<file path="src/rtl/clk_ratio_mon.sv">
// clk_ratio_mon
// Receive-side companion of the clock divider. Measures the period of an
// incoming divided clock in reference-clock cycles and reports it as a ratio.
// LOCKED means the period is stable. TIMEOUT means the divided clock is stuck.
// RANGE_ERR is sticky and means a period was too long to report.

module clk_ratio_mon #(
    parameter int RATIO_WIDTH = 5,
    parameter int TIMEOUT_CYC = 40,
    parameter int LOCK_MATCH  = 2
) (
    input  logic                   clk_i,
    input  logic                   rst_ni,
    input  logic                   meas_en_i,
    input  logic                   div_clk_i,
    output logic [RATIO_WIDTH-1:0] ratio_o,
    output logic                   ratio_vld_o,
    output logic                   locked_o,
    output logic                   timeout_o,
    output logic                   range_err_o
);

    localparam int CNT_W   = $clog2(TIMEOUT_CYC + 1);
    localparam int MATCH_W = $clog2(LOCK_MATCH + 1);
    localparam int PW      = (CNT_W > RATIO_WIDTH) ? CNT_W : RATIO_WIDTH;

    localparam logic [CNT_W-1:0]   CNT_TERM   = CNT_W'(TIMEOUT_CYC);
    localparam logic [PW-1:0]      RATIO_MAX  = PW'((1 << RATIO_WIDTH) - 1);
    localparam logic [MATCH_W-1:0] MATCH_LOCK = MATCH_W'(LOCK_MATCH);
    localparam logic [MATCH_W-1:0] MATCH_ONE  = MATCH_W'(1);

    typedef enum logic [2:0] {
        ST_IDLE,
        ST_WAIT_EDGE,
        ST_MEASURE,
        ST_LOCKED,
        ST_TIMEOUT
    } state_t;

    state_t                 state_q, state_d;
    logic                   sync1_q, sync2_q, prev_q;
    logic [CNT_W-1:0]       cnt_q, cnt_d;
    logic [MATCH_W-1:0]     match_q, match_d;
    logic [RATIO_WIDTH-1:0] last_p_q, last_p_d;
    logic [RATIO_WIDTH-1:0] ratio_q, ratio_d;
    logic                   vld_q, vld_d;
    logic                   locked_q, locked_d;
    logic                   timeout_q, timeout_d;
    logic                   range_q, range_d;

    logic                   rise;
    logic                   cnt_term;
    logic [PW-1:0]          period;
    logic                   period_oor;
    logic [RATIO_WIDTH-1:0] period_short;
    logic [MATCH_W-1:0]     match_new;

    // The counter value at a rise is the period: it restarts at 1 on the
    // cycle after each rise and saturates at the timeout terminal count.
    assign rise         = sync2_q & ~prev_q;
    assign cnt_term     = (cnt_q == CNT_TERM);
    assign period       = PW'(cnt_q);
    assign period_oor   = (period > RATIO_MAX);
    assign period_short = RATIO_WIDTH'(cnt_q);

    // Double-flop synchroniser plus edge register for the divided clock.
    always_ff @(posedge clk_i or negedge rst_ni) begin
        if (!rst_ni) begin
            sync1_q <= 1'b0;
            sync2_q <= 1'b0;
            prev_q  <= 1'b0;
        end else begin
            sync1_q <= div_clk_i;
            sync2_q <= sync1_q;
            prev_q  <= sync2_q;
        end
    end

    // State register and all registered measurement results.
    always_ff @(posedge clk_i or negedge rst_ni) begin
        if (!rst_ni) begin
            state_q   <= ST_IDLE;
            cnt_q     <= '0;
            match_q   <= '0;
            last_p_q  <= '0;
            ratio_q   <= '0;
            vld_q     <= 1'b0;
            locked_q  <= 1'b0;
            timeout_q <= 1'b0;
            range_q   <= 1'b0;
        end else begin
            state_q   <= state_d;
            cnt_q     <= cnt_d;
            match_q   <= match_d;
            last_p_q  <= last_p_d;
            ratio_q   <= ratio_d;
            vld_q     <= vld_d;
            locked_q  <= locked_d;
            timeout_q <= timeout_d;
            range_q   <= range_d;
        end
    end

    // Next-state logic. A rise always beats the timeout terminal count, and
    // dropping meas_en overrides everything and clears the status flags.
    always_comb begin
        state_d   = state_q;
        cnt_d     = rise ? CNT_W'(1) : (cnt_term ? cnt_q : cnt_q + CNT_W'(1));
        match_d   = match_q;
        last_p_d  = last_p_q;
        ratio_d   = ratio_q;
        vld_d     = 1'b0;
        locked_d  = locked_q;
        timeout_d = timeout_q;
        range_d   = range_q;
        match_new = MATCH_ONE;

        case (state_q)
            ST_IDLE: begin
                cnt_d     = '0;
                match_d   = '0;
                locked_d  = 1'b0;
                timeout_d = 1'b0;
                range_d   = 1'b0;
                if (meas_en_i) begin
                    state_d = ST_WAIT_EDGE;
                end
            end

            ST_WAIT_EDGE: begin
                if (rise) begin
                    match_d = '0;
                    state_d = ST_MEASURE;
                end else if (cnt_term) begin
                    timeout_d = 1'b1;
                    locked_d  = 1'b0;
                    match_d   = '0;
                    state_d   = ST_TIMEOUT;
                end
            end

            ST_MEASURE: begin
                if (rise) begin
                    if (period_oor) begin
                        range_d = 1'b1;
                        match_d = '0;
                    end else begin
                        if ((match_q != '0) && (period_short == last_p_q)) begin
                            match_new = match_q + MATCH_ONE;
                        end
                        match_d  = match_new;
                        last_p_d = period_short;
                        if (match_new == MATCH_LOCK) begin
                            ratio_d  = period_short;
                            locked_d = 1'b1;
                            vld_d    = 1'b1;
                            state_d  = ST_LOCKED;
                        end
                    end
                end else if (cnt_term) begin
                    timeout_d = 1'b1;
                    locked_d  = 1'b0;
                    match_d   = '0;
                    state_d   = ST_TIMEOUT;
                end
            end

            ST_LOCKED: begin
                if (rise) begin
                    if (period_oor) begin
                        range_d  = 1'b1;
                        match_d  = '0;
                        locked_d = 1'b0;
                        state_d  = ST_MEASURE;
                    end else if (period_short != ratio_q) begin
                        match_d  = MATCH_ONE;
                        last_p_d = period_short;
                        locked_d = 1'b0;
                        state_d  = ST_MEASURE;
                    end
                end else if (cnt_term) begin
                    timeout_d = 1'b1;
                    locked_d  = 1'b0;
                    match_d   = '0;
                    state_d   = ST_TIMEOUT;
                end
            end

            ST_TIMEOUT: begin
                if (rise) begin
                    timeout_d = 1'b0;
                    match_d   = '0;
                    state_d   = ST_MEASURE;
                end
            end

            default: begin
                state_d = ST_IDLE;
            end
        endcase

        if (!meas_en_i) begin
            state_d   = ST_IDLE;
            cnt_d     = '0;
            match_d   = '0;
            vld_d     = 1'b0;
            locked_d  = 1'b0;
            timeout_d = 1'b0;
            range_d   = 1'b0;
        end
    end

    assign ratio_o     = ratio_q;
    assign ratio_vld_o = vld_q;
    assign locked_o    = locked_q;
    assign timeout_o   = timeout_q;
    assign range_err_o = range_q;

endmodule
</file>
<file path="config.mk">
export PLATFORM = ihp-sg13g2
export DESIGN_NAME = clk_ratio_mon
export DESIGN_NICKNAME = d
export VERILOG_FILES = /design/src/rtl/clk_ratio_mon.sv
export SDC_FILE = /design/constraint.sdc
export NUM_CORES = 1
export LEC_CHECK = 0
export ABC_AREA = 1
export BUFFER_PORTS_ARGS = -buffer_cell sg13g2_buf_2
export CAP_MARGIN = 10
export CORE_ASPECT_RATIO = 0.9
export CORE_UTILIZATION = 63
export CTS_CLUSTER_DIAMETER = 100
export DETAILED_ROUTE_END_ITERATION = 12
export GPL_TIMING_DRIVEN = 0
export HOLD_SLACK_MARGIN = 0.05
export PLACE_DENSITY = 0.87
export SLEW_MARGIN = 20
export SYNTH_ARGS = -nofsm -noshare
export SYNTH_HDL_FRONTEND = slang
export SYNTH_SLANG_ARGS = --single-unit
</file>
<file path="constraint.sdc">
create_clock -name clk_i -period 3.1 [get_ports clk_i]
set_clock_uncertainty 0.15 [all_clocks]
set_input_delay 0.62 -clock clk_i [delete_from_list [all_inputs] [get_ports clk_i]]
set_output_delay 0.62 -clock clk_i [all_outputs]
set_load 0.02 [all_outputs]
</file>
[After elaboration in Yosys (flattened, before gate mapping)]
Index checks and enable logic that the tools add are counted.
Storage, ports and cells
  flip-flop bits (word level): 28
Cells by class
  add/subtract/negate cells: 2
  magnitude comparators: 1
  eq/ne operators: 27
  multiplexer cells: 59
  bitwise gates (word level): 3
  reduce and logical (&&, ||, !) cells: 13
Operators with widths (count)
  $mux 3: 10
  $mux 2: 13
  $mux 5: 5
  $mux 6: 4
  $mux 1: 21
  $pmux 3 s5: 1
  $ne 3x2->1 const B: 4
  $reduce_and 4->1: 3
  $ne 2x2->1 const B: 5
  $pmux 2 s5: 1
  $pmux 5 s2: 1
  $ne 3x3->1 const B: 3
  $ne 4x4->1 const B: 2
  $add 6x1->6 const B: 1
  $eq 3x2->1 const B: 2
  $eq 6x6->1 const B: 1
  $gt 6x5->1 const B: 1
  $ne 6x1->1 const B: 1
  $reduce_and 3->1: 2
  $reduce_and 6->1: 1
  $eq 5x5->1: 1
  $ne 5x1->1 const B: 1
  $ne 5x5->1: 1
  $ne 5x5->1 const B: 1
  17 further kinds: 19

[Longest topological paths before layout]
Gate-level depths: netlist (run 1).
  word-level depth: 12
  depth in mapped cells: 11
  mapped depth without buffers: 11

[Least setup slack after synthesis (run 1)]
No wires, ideal clock.
  path type: input-to-reg
  from: in meas_en_i
  to: reg state_q[0]
  setup time: 120 ps
  data arrival time: 1129 ps
  data required time: 2830 ps
  slack: 1702 ps
  stages on the path: 7
  path buffers: 1
  path through: buf_2 -> nand2_1 -> inv_1 -> nand3_1 -> nor2b_1 -> nand3_1 -> nand2_1
Between the ends
  cells in the longest elaborated chain, start to end: 2
  elaborated cells between the ends (all ways): 6
RTL lines
  from (decl): line 14  | input logic meas_en_i,
  $ne 5x5->1 (no line) (tied with other cells)
  $reduce_and 4->1 (no line)
  to (signal assigned): line 92  | state_q <= state_d;
  to (decl): line 40  | state_t state_q, state_d;
Parallel ways exist; a longest one is shown, timed or not.
A chain may end at the register's enable or synchronous reset.

[Final worst setup path (run 1)]
  from: reg state_q[1]
  to: reg last_p_q[2]
Between the ends
  cells in the longest elaborated chain, start to end: 3
  elaborated cells between the ends (all ways): 10
RTL lines
  $eq 3x2->1: line 118  | case (state_q)
  $ne 2x2->1 (no line) / $reduce_bool 2->1 (equally long branches)
  $reduce_and 6->1 (no line)
  to (signal assigned): line 95  | last_p_q <= last_p_d;
  to (decl): line 44  | logic [RATIO_WIDTH-1:0] last_p_q, last_p_d;
Parallel ways exist; a longest one is shown, timed or not.

==> results of run 1 <==
worst paths after layout:
path / to / slack (ns) / startpoint / cells past startpoint
max in group asynchronous: cnt_q[4] / 1.72 / rst_ni / 4
worst min-delay path: sync2_q / 0.06 / sync1_q / 0
worst min register to register: sync2_q / 0.06 / sync1_q / 0
worst max-delay path: last_p_q[2] / 1.64 / state_q[1] / 10
worst max register to register: last_p_q[2] / 1.64 / state_q[1] / 10
min in group asynchronous: timeout_o / 0.53 / rst_ni / 2
per-stage QoR:
stage | utilization [%] | area (um^2) | std cells
6_report | 70.5 | 2950 | 206
5_1_grt | 70.5 | 2950 | 206
4_1_cts | 70.5 | 2950 | 206
3_5_place_dp | 69.4 | 2900 | 201
3_3_place_gp | 68.0 | 2840 | 193
2_1_floorplan | - | 2740 | 182
sequential cells by signal (all words and copies together) (netlist names):
register and flops:
sync1_q 1, prev_q 1, ratio_vld_o 1, locked_o 1, last_p_q 5, range_err_o 1
match_q 2, ratio_o 5, timeout_o 1, state_q 3, sync2_q 1, cnt_q 6
critical path, delay by kind of cell, from the launching register on:
kind | cells | cell delay (ns)
and+or+nand+nor | 5 | 0.40
buffers and inverters | 3 | 0.34
DFF | 1 | 0.26
AOI/OAI and AO/OA | 2 | 0.18
cells in the final DEF (no fill, tap or decap):
master    synthesis  routed
nor2_2            3       3
nand2_2           5       5
dfrbpq_1         28      28
buf_4             2       2
nand2b_1          3       3
a22oi_1           3       3
xor2_1            5       5
buf_2             1      17
nand4_1           4       4
nor3_2            3       3
xnor2_1           7       7
inv_4             3       3
nand3_1          16      16
nor3_1            5       5
inv_2             1       1
nor2b_1           4       4
nand2_1          36      36
and2_1            1       1
buf_1             0       8
inv_1            18      18
nor2_1           13      13
a21oi_1           7       7
o21ai_1          14      14
logic make-up after synthesis:
kind of cell	after synthesis
xor+xnor	12
compound gates	24
simple gates	93
buf+inv	25
flops	28
power by group through the flow:
stage | registers (uW) | logic, uW | clock network, uW
final | 498 | 43.3 | 105
after detailed placement | 508 | 42.4 | 0
after global routing | 497 | 48.2 | 120
after CTS | 497 | 42.7 | 107
after floorplan | 508 | 28.6 | 0
after global placement | 508 | 38.9 | 0
layer usage:
layer	wire (um)	global-route usage, %	vias to the layer above
Metal2	2240	16.2	565
Metal4	169	0.292	0
Metal5	0	0	-
Metal1	-	-	661
Metal3	1950	10.1	38
area by class of cell:
class / count / area share (%)
timing repair buffer: 19 / 5.36
inverter: 22 / 4.68
clock buffer: 5 / 1.54
multi-input combinational: 129 / 40.6
sequential: 28 / 46.6
buffer: 3 / 1.29
==> reports/metrics.yaml, run 1 <==
synthesis:
  yosysTopAreaCell: "dfrbpq_1"
  syn_inst: 182
  yosysWarnings: 1
  synthSimpleGateAreaFrac_pct: 29.1
  synth_top_flop_cell: "dfrbpq_1"
  synth_xor_area_share_pct: 6.35
  synth_area_leaders: "dfrbpq_1 50%, nand2_1 9.5%, nand3_1 5.3%, o21ai_1 4.6%, xnor2_1 3.7%"
  muxShareOfSynthArea_pct: 0
  synth.top_cells.by_count: "36 x nand2_1, 28 x dfrbpq_1, 18 x inv_1"
  syn-num-nets: 186
  synth.most_common_cell: "nand2_1"
  synth_compound_area_share_pct: 8.13
  synth_top_area_share_pct: 50.0
  syn_area_um2: 2740
  seq_area_frac_synth_pct: 50.0
  synth_comb_area_leader: "simple AND/OR/NAND/NOR gates"
  synth.distinct_cells: 22
  synth-seq-cells: 28
  syn_area_per_cell_um2: 15.1
timing:
  rsz0062_at_grt: "no"
  period_minus_slack_ns: 1.46
  tns_ns: 0
  slew_violations: 0
  tightest_slew_ns: 0.306
  hold_viol_final: 0
  worst_slew_margin_rel_pct: 87.8
  drv_fanout: 0
  setup_slack_ns: 1.64
  min_period_over_period_pct: 47.2
  finalSetupViolCount: 0
  fmax_mhz: 684
  holdWs_ns: 0.0611
clocking:
  clk_pin_slew_worst_paths_ns: 0.09
  cts_buffers: 5
  clk_latency_ns: 0.22
  clock_path_buffers: 2
  cts_resized: 0
  tritoncts: "built"
  cts_num_sinks: 28
  hold_buffers: 0
  cts_max_level: 2
  cts_setup_buffers: 0
  root_buffer: "buf_2"
floorplan:
  die_h_um: 97.6
  row_count: 16
  taps: 0
  coreArea_um2: 4180
  die-area_um2: 10200
  start_util_pct: 65.6
  num_io_pins: 13
  die_w_um: 105
global_routing:
  grt_start_max_net_pins: 9
  grt_overflow: 0
  antenna_found_initial: 0
  grt_pass1_wl_mm: 7.21
  grt_pass1_vias: 1242
  track_usage_pct: 6.42
place:
  gp_congestion: 0.454
  port_buffers: 11
  dp_slack_ns: 1.42
  hpwl_mm: 3.40
critical_path:
  crit_path_max_fanout: 8
  crit_type: "reg2reg"
  cp_slowest_cell: "dfrbpq_1"
  crit_chain: "inv_4, nor2_2, nand2_2, nor2_2, nand2_2, o21ai_1, buf_4, buf_1, nand2_1, o21ai_1"
  arrival_ns: 1.40
  startpoint_type: "flip-flop"
  cp-end-kind: "flip-flop"
  cpPeakStageDelay_ns: 0.26
  critPathRequiredTime_ns: 3.03
cells_and_area:
  regArea_um2: 1370
  nNetsFinal: 212
  drive_gt1_share_pct: 16.5
  multiInputGateArea_um2: 1200
  fillers: 212
  num_antenna_cells: 0
  syn_to_final_growth_pct: 7.41
power:
  p_int_uw: 539
  power.density_nw_per_um2: 219
  comb_power_share_pct: 6.7
  p_total_uw: 646
  peakVddDrop_uv: 2160
  p_switching_uw: 107
  seqPwrFrac_pct: 77.1
  switching_share_pct: 16.6
  clkPwrFrac_pct: 16.2
  p_leak_uw: 0.0883
detailed_routing:
  drt_first_pass_iters: 4
  first_iter_violations: 93
  viasPerCell: 6.14
  vias: 1264
  drt_wl_total_mm: 4.36
  drc: 0
  wl_per_cell_um: 21.1
  drt.antenna.violating_nets: 0
status:
  status: "completed"
run:
  cap_violations: 0
min_path:
  min_path_type: "reg2reg"
No activity file was read; power rests on OpenSTA's default activity.
==> run 2: changes to the inputs <==
- CORE_UTILIZATION: 63 -> 53
- PLACE_DENSITY: 0.87 -> 0.78
- clock period: 3.1 -> 1.3 ns (I/O delays scaled with it)
==> run 2 against run 1 <==
Effect of this change:
- the flow now finishes with violations (negative setup slack)
- sequential cell count unchanged
- sequential share of layout area down 2.4 points
- non-clock buffer count up 10
- via count up 4.1%
- first-iteration DRC count down 25%
- worst hold slack worse by 0.010 ns
- sequential power up 140%
- maximum frequency up 11%
- largest cell class unchanged
- highest routed layer unchanged
==> reports/metrics.yaml, run 2 (synthesized netlist as in run 1, its figures left out) <==
timing:
  drv_fanout: 0  # unchanged
  worst_slew_margin_rel_pct: 89.4  # +1.6 points
  tightest_slew_ns: 0.265  # -0.0411 ns
  slew_violations: 0  # unchanged
  min_period_over_period_pct: 101  # +54 points
  period_minus_slack_ns: 1.31  # -0.148 ns
  rsz0062_at_grt: "yes"
  hold_viol_final: 0  # unchanged
  tns_ns: -0.0272  # -0.0272 ns
  setup_slack_ns: -0.0148  # -1.65 ns
  finalSetupViolCount: 2  # +2
  fmax_mhz: 761  # +11%
power:
  comb_power_share_pct: 7.0  # +0.3 points
  seqPwrFrac_pct: 73.7  # -3.4 points
  switching_share_pct: 16.0  # -0.55 points
  clkPwrFrac_pct: 19.3  # +3.1 points
  peakVddDrop_uv: 4100  # +90%
  p_leak_uw: 0.122  # +38%
  p_int_uw: 1370  # +150%
  power.density_nw_per_um2: 519  # +140%
  p_switching_uw: 261  # +140%
  p_total_uw: 1630  # +150%
critical_path:
  cp_slowest_cell: "dfrbpq_2"
  cpMostUsedCell: "nand3_1"
  arrival_ns: 1.23  # -0.17 ns
  crit_type: "reg2reg"
  worst-r2r-cell-count: 7  # -3
  crit_path_max_fanout: 8  # unchanged
  critPathRequiredTime_ns: 1.22  # -1.81 ns
  startpoint_type: "flip-flop"
  cpPeakStageDelay_ns: 0.22  # -0.04 ns
  crit_chain: "xnor2_1, nand3_1, nor3_2, nand3_1, buf_4, buf_16, o21ai_1"
  cp-end-kind: "flip-flop"
min_path:
  whs_path_depth: 0  # unchanged
  min_path_type: "reg2reg"
cells_and_area:
  largest_reg_flops: 6  # unchanged
  fillers: 251  # +18%
  syn_to_final_growth_pct: 14.6
  final_util_pct: 64.9  # -5.6 points
  num_antenna_cells: 0  # unchanged
  largest_register: "cnt_q"
  final_cell_mix: "35 x nand2_1, 20 x dfrbpq_1, 18 x inv_1, 16 x nand3_1"
  drive_gt1_share_pct: 21.8  # +5.3 points
  nNetsFinal: 222  # +4.7%
  layout_commonest_cell: "nand2_1"
floorplan:
  row_count: 17  # +1
  start_util_pct: 56.7  # -9.0 points
  taps: 0  # unchanged
  die_w_um: 111  # +6.0%
  die-area_um2: 11400  # +12%
  die_h_um: 103  # +5.8%
  coreArea_um2: 4840  # +16%
  num_io_pins: 13  # unchanged
place:
  gp_congestion: 0.458  # +0.75%
  dp_slack_ns: -0.0753  # -1.50 ns
  hpwl_mm: 3.46  # +1.9%
  port_buffers: 11  # unchanged
global_routing:
  grt_pass1_vias: 1253  # +0.89%
  track_usage_pct: 5.87  # -0.56 points
  grt_overflow: 0  # unchanged
  antenna_found_initial: 0  # unchanged
  grt_pass1_wl_mm: 7.50  # +3.9%
  grt_start_max_net_pins: 9  # unchanged
detailed_routing:
  drt_wl_total_mm: 4.66  # +7.0%
  first_iter_violations: 70  # -25%
  vias: 1316  # +4.1%
  drt.antenna.violating_nets: 0  # unchanged
  drc: 0  # unchanged
  viasPerCell: 6.09  # -0.71%
  drt_first_pass_iters: 4  # unchanged
  wl_per_cell_um: 21.6  # +2.0%
status:
  status: "finished, violations left"
  failed_checks: "negative setup slack"
clocking:
  cts_buffers: 5  # unchanged
  cts_max_level: 2  # unchanged
  clk_latency_ns: 0.19  # -0.03 ns
  root_buffer: "buf_4"
  tritoncts: "built"
  clk_pin_slew_worst_paths_ns: 0.05  # -0.04 ns
  clock_path_buffers: 2  # unchanged
  cts_num_sinks: 28  # unchanged
run:
  cap_violations: 0  # unchanged
run 2: cell types whose count changed in the layout (fill, tap and decap cells not counted), moves of 5 or more:
cell	change
buf_1	+6
buf_4	+6
buf_2	-5
dfrbpq_1	-8
dfrbpq_2	+8
run 2: cell type report:
cell class	count	area (um^2)	share of cell area, %
Buffer	3	38.1	1.21
Clock buffer	5	72.6	2.31
Inverter	22	138	4.39
Multi-Input combinational cell	129	1210	38.4
Sequential cell	28	1390	44.1
Timing Repair Buffer	29	301	9.58
run 2: final timing paths:
check | startpoint | to | slack (ns)
max | cnt_q[3] | ratio_o[4] | -0.01
min | sync1_q | sync2_q | 0.05
max reg2reg | cnt_q[3] | ratio_o[4] | -0.01
min reg2reg | sync1_q | sync2_q | 0.05
max in group asynchronous | rst_ni | ratio_o[3] | 0.27
min in group asynchronous | rst_ni | timeout_o | 0.18
run 2: worst max-delay path, delay by kind of cell, from the launching register on:
kind / cells / cell delay (ns)
AO/OA/AOI/OAI: 1 / 0.08
buffers and inverters: 2 / 0.20
flip-flops: 1 / 0.22
AND/OR/NAND/NOR: 3 / 0.39
XOR/XNOR: 1 / 0.14
run 2: per-layer routing:
| layer | wire [um] | up-vias | track usage [%] |
|---|---|---|---|
| Metal5 | 0 | - | 0 |
| Metal1 | - | 682 | - |
| Metal2 | 2460 | 584 | 14.6 |
| Metal3 | 2010 | 50 | 9.10 |
| Metal4 | 188 | 0 | 0.547 |
run 2: power groups by stage:
stage	clock, uW	combinational, uW	sequential, uW
2_1_floorplan	0	68.2	1210
3_5_place_dp	0	100	1210
6_report	315	114	1200
5_1_grt	360	126	1200
4_1_cts	323	104	1200
3_3_place_gp	0	93.6	1210
run 2: repair_timing:
item	in CTS	in global routing
endpoints found under the hold margin	1	0
pin swaps	2	7
endpoints found under the setup margin	8	18
hold buffers	1	0
resized for setup	6	11
setup buffers	1	8
run 2: stage by stage:
stage	instance area (um^2)	instances	hold WS (ns)
CTS	3010	208	0.0526
global route	3140	216	0.0601
floorplan	2740	182	0.0336
global placement	2840	193	0.0366
finish	3140	216	0.0506
detailed placement	2900	201	0.0397
==> run 3: changes to the inputs <==
- CORE_MARGIN: not set -> 30
- CORE_UTILIZATION: 53 -> 59
- PLACE_DENSITY: 0.78 -> 0.82
- clock period: 1.3 -> 1.4 ns (I/O delays scaled with it)
==> run 3 against run 2 <==
Effect of this change:
- the run now ends clean
- sequential cell count stayed put
- wire length is 0.77% lower
- via count is 3.3% lower
- combinational power is 13% lower
- worst hold slack hardly changed
- first-iteration DRC count is 36% lower
- worst setup slack better by 0.14 ns
==> reports/metrics.yaml, run 3 (synthesized netlist as in run 1, its figures left out) <==
critical_path:
  critPathRequiredTime_ns: 1.32  # +0.10 ns
  crit_type: "reg2reg"
  startpoint_type: "flip-flop"
  cp-end-kind: "flip-flop"
  arrival_ns: 1.19  # -0.04 ns
  crit_path_max_fanout: 8  # unchanged
timing:
  finalSetupViolCount: 0  # -2
  tns_ns: 0  # +0.0272 ns
  drv_fanout: 0  # unchanged
  period_minus_slack_ns: 1.28  # -0.0381 ns
  fmax_mhz: 783  # +3.0%
  rsz0062_at_grt: "no"
  slew_violations: 0  # unchanged
  min_period_over_period_pct: 91.2  # -9.9 points
  worst_slew_margin_rel_pct: 88.4  # -0.97 points
  hold_viol_final: 0  # unchanged
  tightest_slew_ns: 0.290  # +0.0244 ns
detailed_routing:
  drt_first_pass_iters: 4  # unchanged
  first_iter_violations: 45  # -36%
  drt.antenna.violating_nets: 0  # unchanged
  drc: 0  # unchanged
  vias: 1272  # -3.3%
  drt_wl_total_mm: 4.62  # -0.77%
  viasPerCell: 6.14  # +0.86%
  wl_per_cell_um: 22.3  # +3.5%
clocking:
  tritoncts: "built"
  cts_num_sinks: 28  # unchanged
  clock_path_buffers: 2  # unchanged
  cts_max_level: 2  # unchanged
  clk_pin_slew_worst_paths_ns: 0.05  # about the same
  clk_latency_ns: 0.20  # about the same
  cts_buffers: 5  # unchanged
  root_buffer: "buf_4"
place:
  hpwl_mm: 3.61  # +4.1%
  port_buffers: 11  # unchanged
  gp_congestion: 0.476  # +3.9%
cells_and_area:
  final_util_pct: 65.3  # +0.44 points
  drive_gt1_share_pct: 19.8  # -2.0 points
  layout_commonest_cell: "nand2_1"
  nNetsFinal: 213  # -4.1%
  syn_to_final_growth_pct: 9.46
  multiInputGateArea_um2: 1200  # -0.90%
  largest_register: "cnt_q"
  largest_reg_flops: 6  # unchanged
  num_antenna_cells: 0  # unchanged
  regArea_um2: 1380  # -0.39%
  fillers: 256  # +2.0%
  final_cell_mix: "36 x nand2_1, 23 x dfrbpq_1, 18 x inv_1, 16 x nand3_1"
run:
  cap_violations: 0  # unchanged
min_path:
  min_path_type: "reg2reg"
floorplan:
  die_h_um: 125  # +21%
  taps: 0  # unchanged
  coreArea_um2: 4600  # -5.1%
  die_w_um: 132  # +19%
  start_util_pct: 59.7  # +3.0 points
  num_io_pins: 13  # unchanged
  row_count: 17  # unchanged
  die-area_um2: 16400  # +44%
power:
  peakVddDrop_uv: 2720  # -34%
  p_leak_uw: 0.109  # -11%
  power.density_nw_per_um2: 503  # -3.0%
  p_total_uw: 1510  # -7.3%
global_routing:
  antenna_found_initial: 0  # unchanged
  track_usage_pct: 3.98  # -1.9 points
  grt_start_max_net_pins: 9  # unchanged
  grt_overflow: 0  # unchanged
  grt_pass1_vias: 1282  # +2.3%
  grt_pass1_wl_mm: 7.55  # +0.76%
status:
  status: "completed"
-- run 3: power by group --
part	switching, uW	total [uW]	internal (uW)
registers	13.7	1110	1100
clock network	168	300	132
logic	63.9	98.7	34.7
total	246	1510	1270
-- run 3: what timing repair did --
action	in CTS	in global routing
hold buffers	1	0
setup buffers	0	1
endpoints found under the hold margin	1	0
setup endpoints to repair	0	8
resized for setup	0	7
-- run 3: per-stage QoR --
stage	instance area, um^2	hold WS [ns]	worst slack, ns	std cells
after floorplan	2740	0.0336	0.326	182
after global routing	3000	0.0592	0.0193	207
after detailed placement	2890	0.0396	0.0264	200
final	3000	0.0502	0.123	207
after global placement	2840	0.0406	0.218	193
after CTS	2980	0.0520	0.0142	206
-- run 3: area by class of cell --
class | instances | area share (%)
Timing Repair Buffer | 20 | 5.92
Inverter | 22 | 4.59
Sequential cell | 28 | 46.0
Multi-Input combinational cell | 129 | 39.8
Clock buffer | 5 | 2.42
Buffer | 3 | 1.27
-- run 3: path summary, 6_finish.rpt --
path                             from           to  slack (ns)  cells after the start
setup / recovery           state_q[2]  last_p_q[3]        0.12                      9
hold / removal                sync1_q      sync2_q        0.05                      0
setup reg to reg           state_q[2]  last_p_q[3]        0.12                      9
hold reg to reg               sync1_q      sync2_q        0.05                      0
max in group asynchronous      rst_ni     cnt_q[2]        0.45                      3
min in group asynchronous      rst_ni     locked_o        0.28                      2
-- run 3: critical path, cell delays in order (launching register included) --
cell and delay (ns):
dfrbpq_1 0.23, nor2_2 0.11, nand2_2 0.07, nor2_2 0.07, nand2_2 0.07, o21ai_1 0.10
buf_4 0.12, buf_2 0.12, nand2_1 0.06, o21ai_1 0.05
-- run 3: per-layer routing --
metal,vias to the layer above,GRT usage (%),wire [um]
Metal5,-,0,0
Metal1,666,-,-
Metal2,572,10.1,2440
Metal4,0,0,147
Metal3,34,6.29,2040
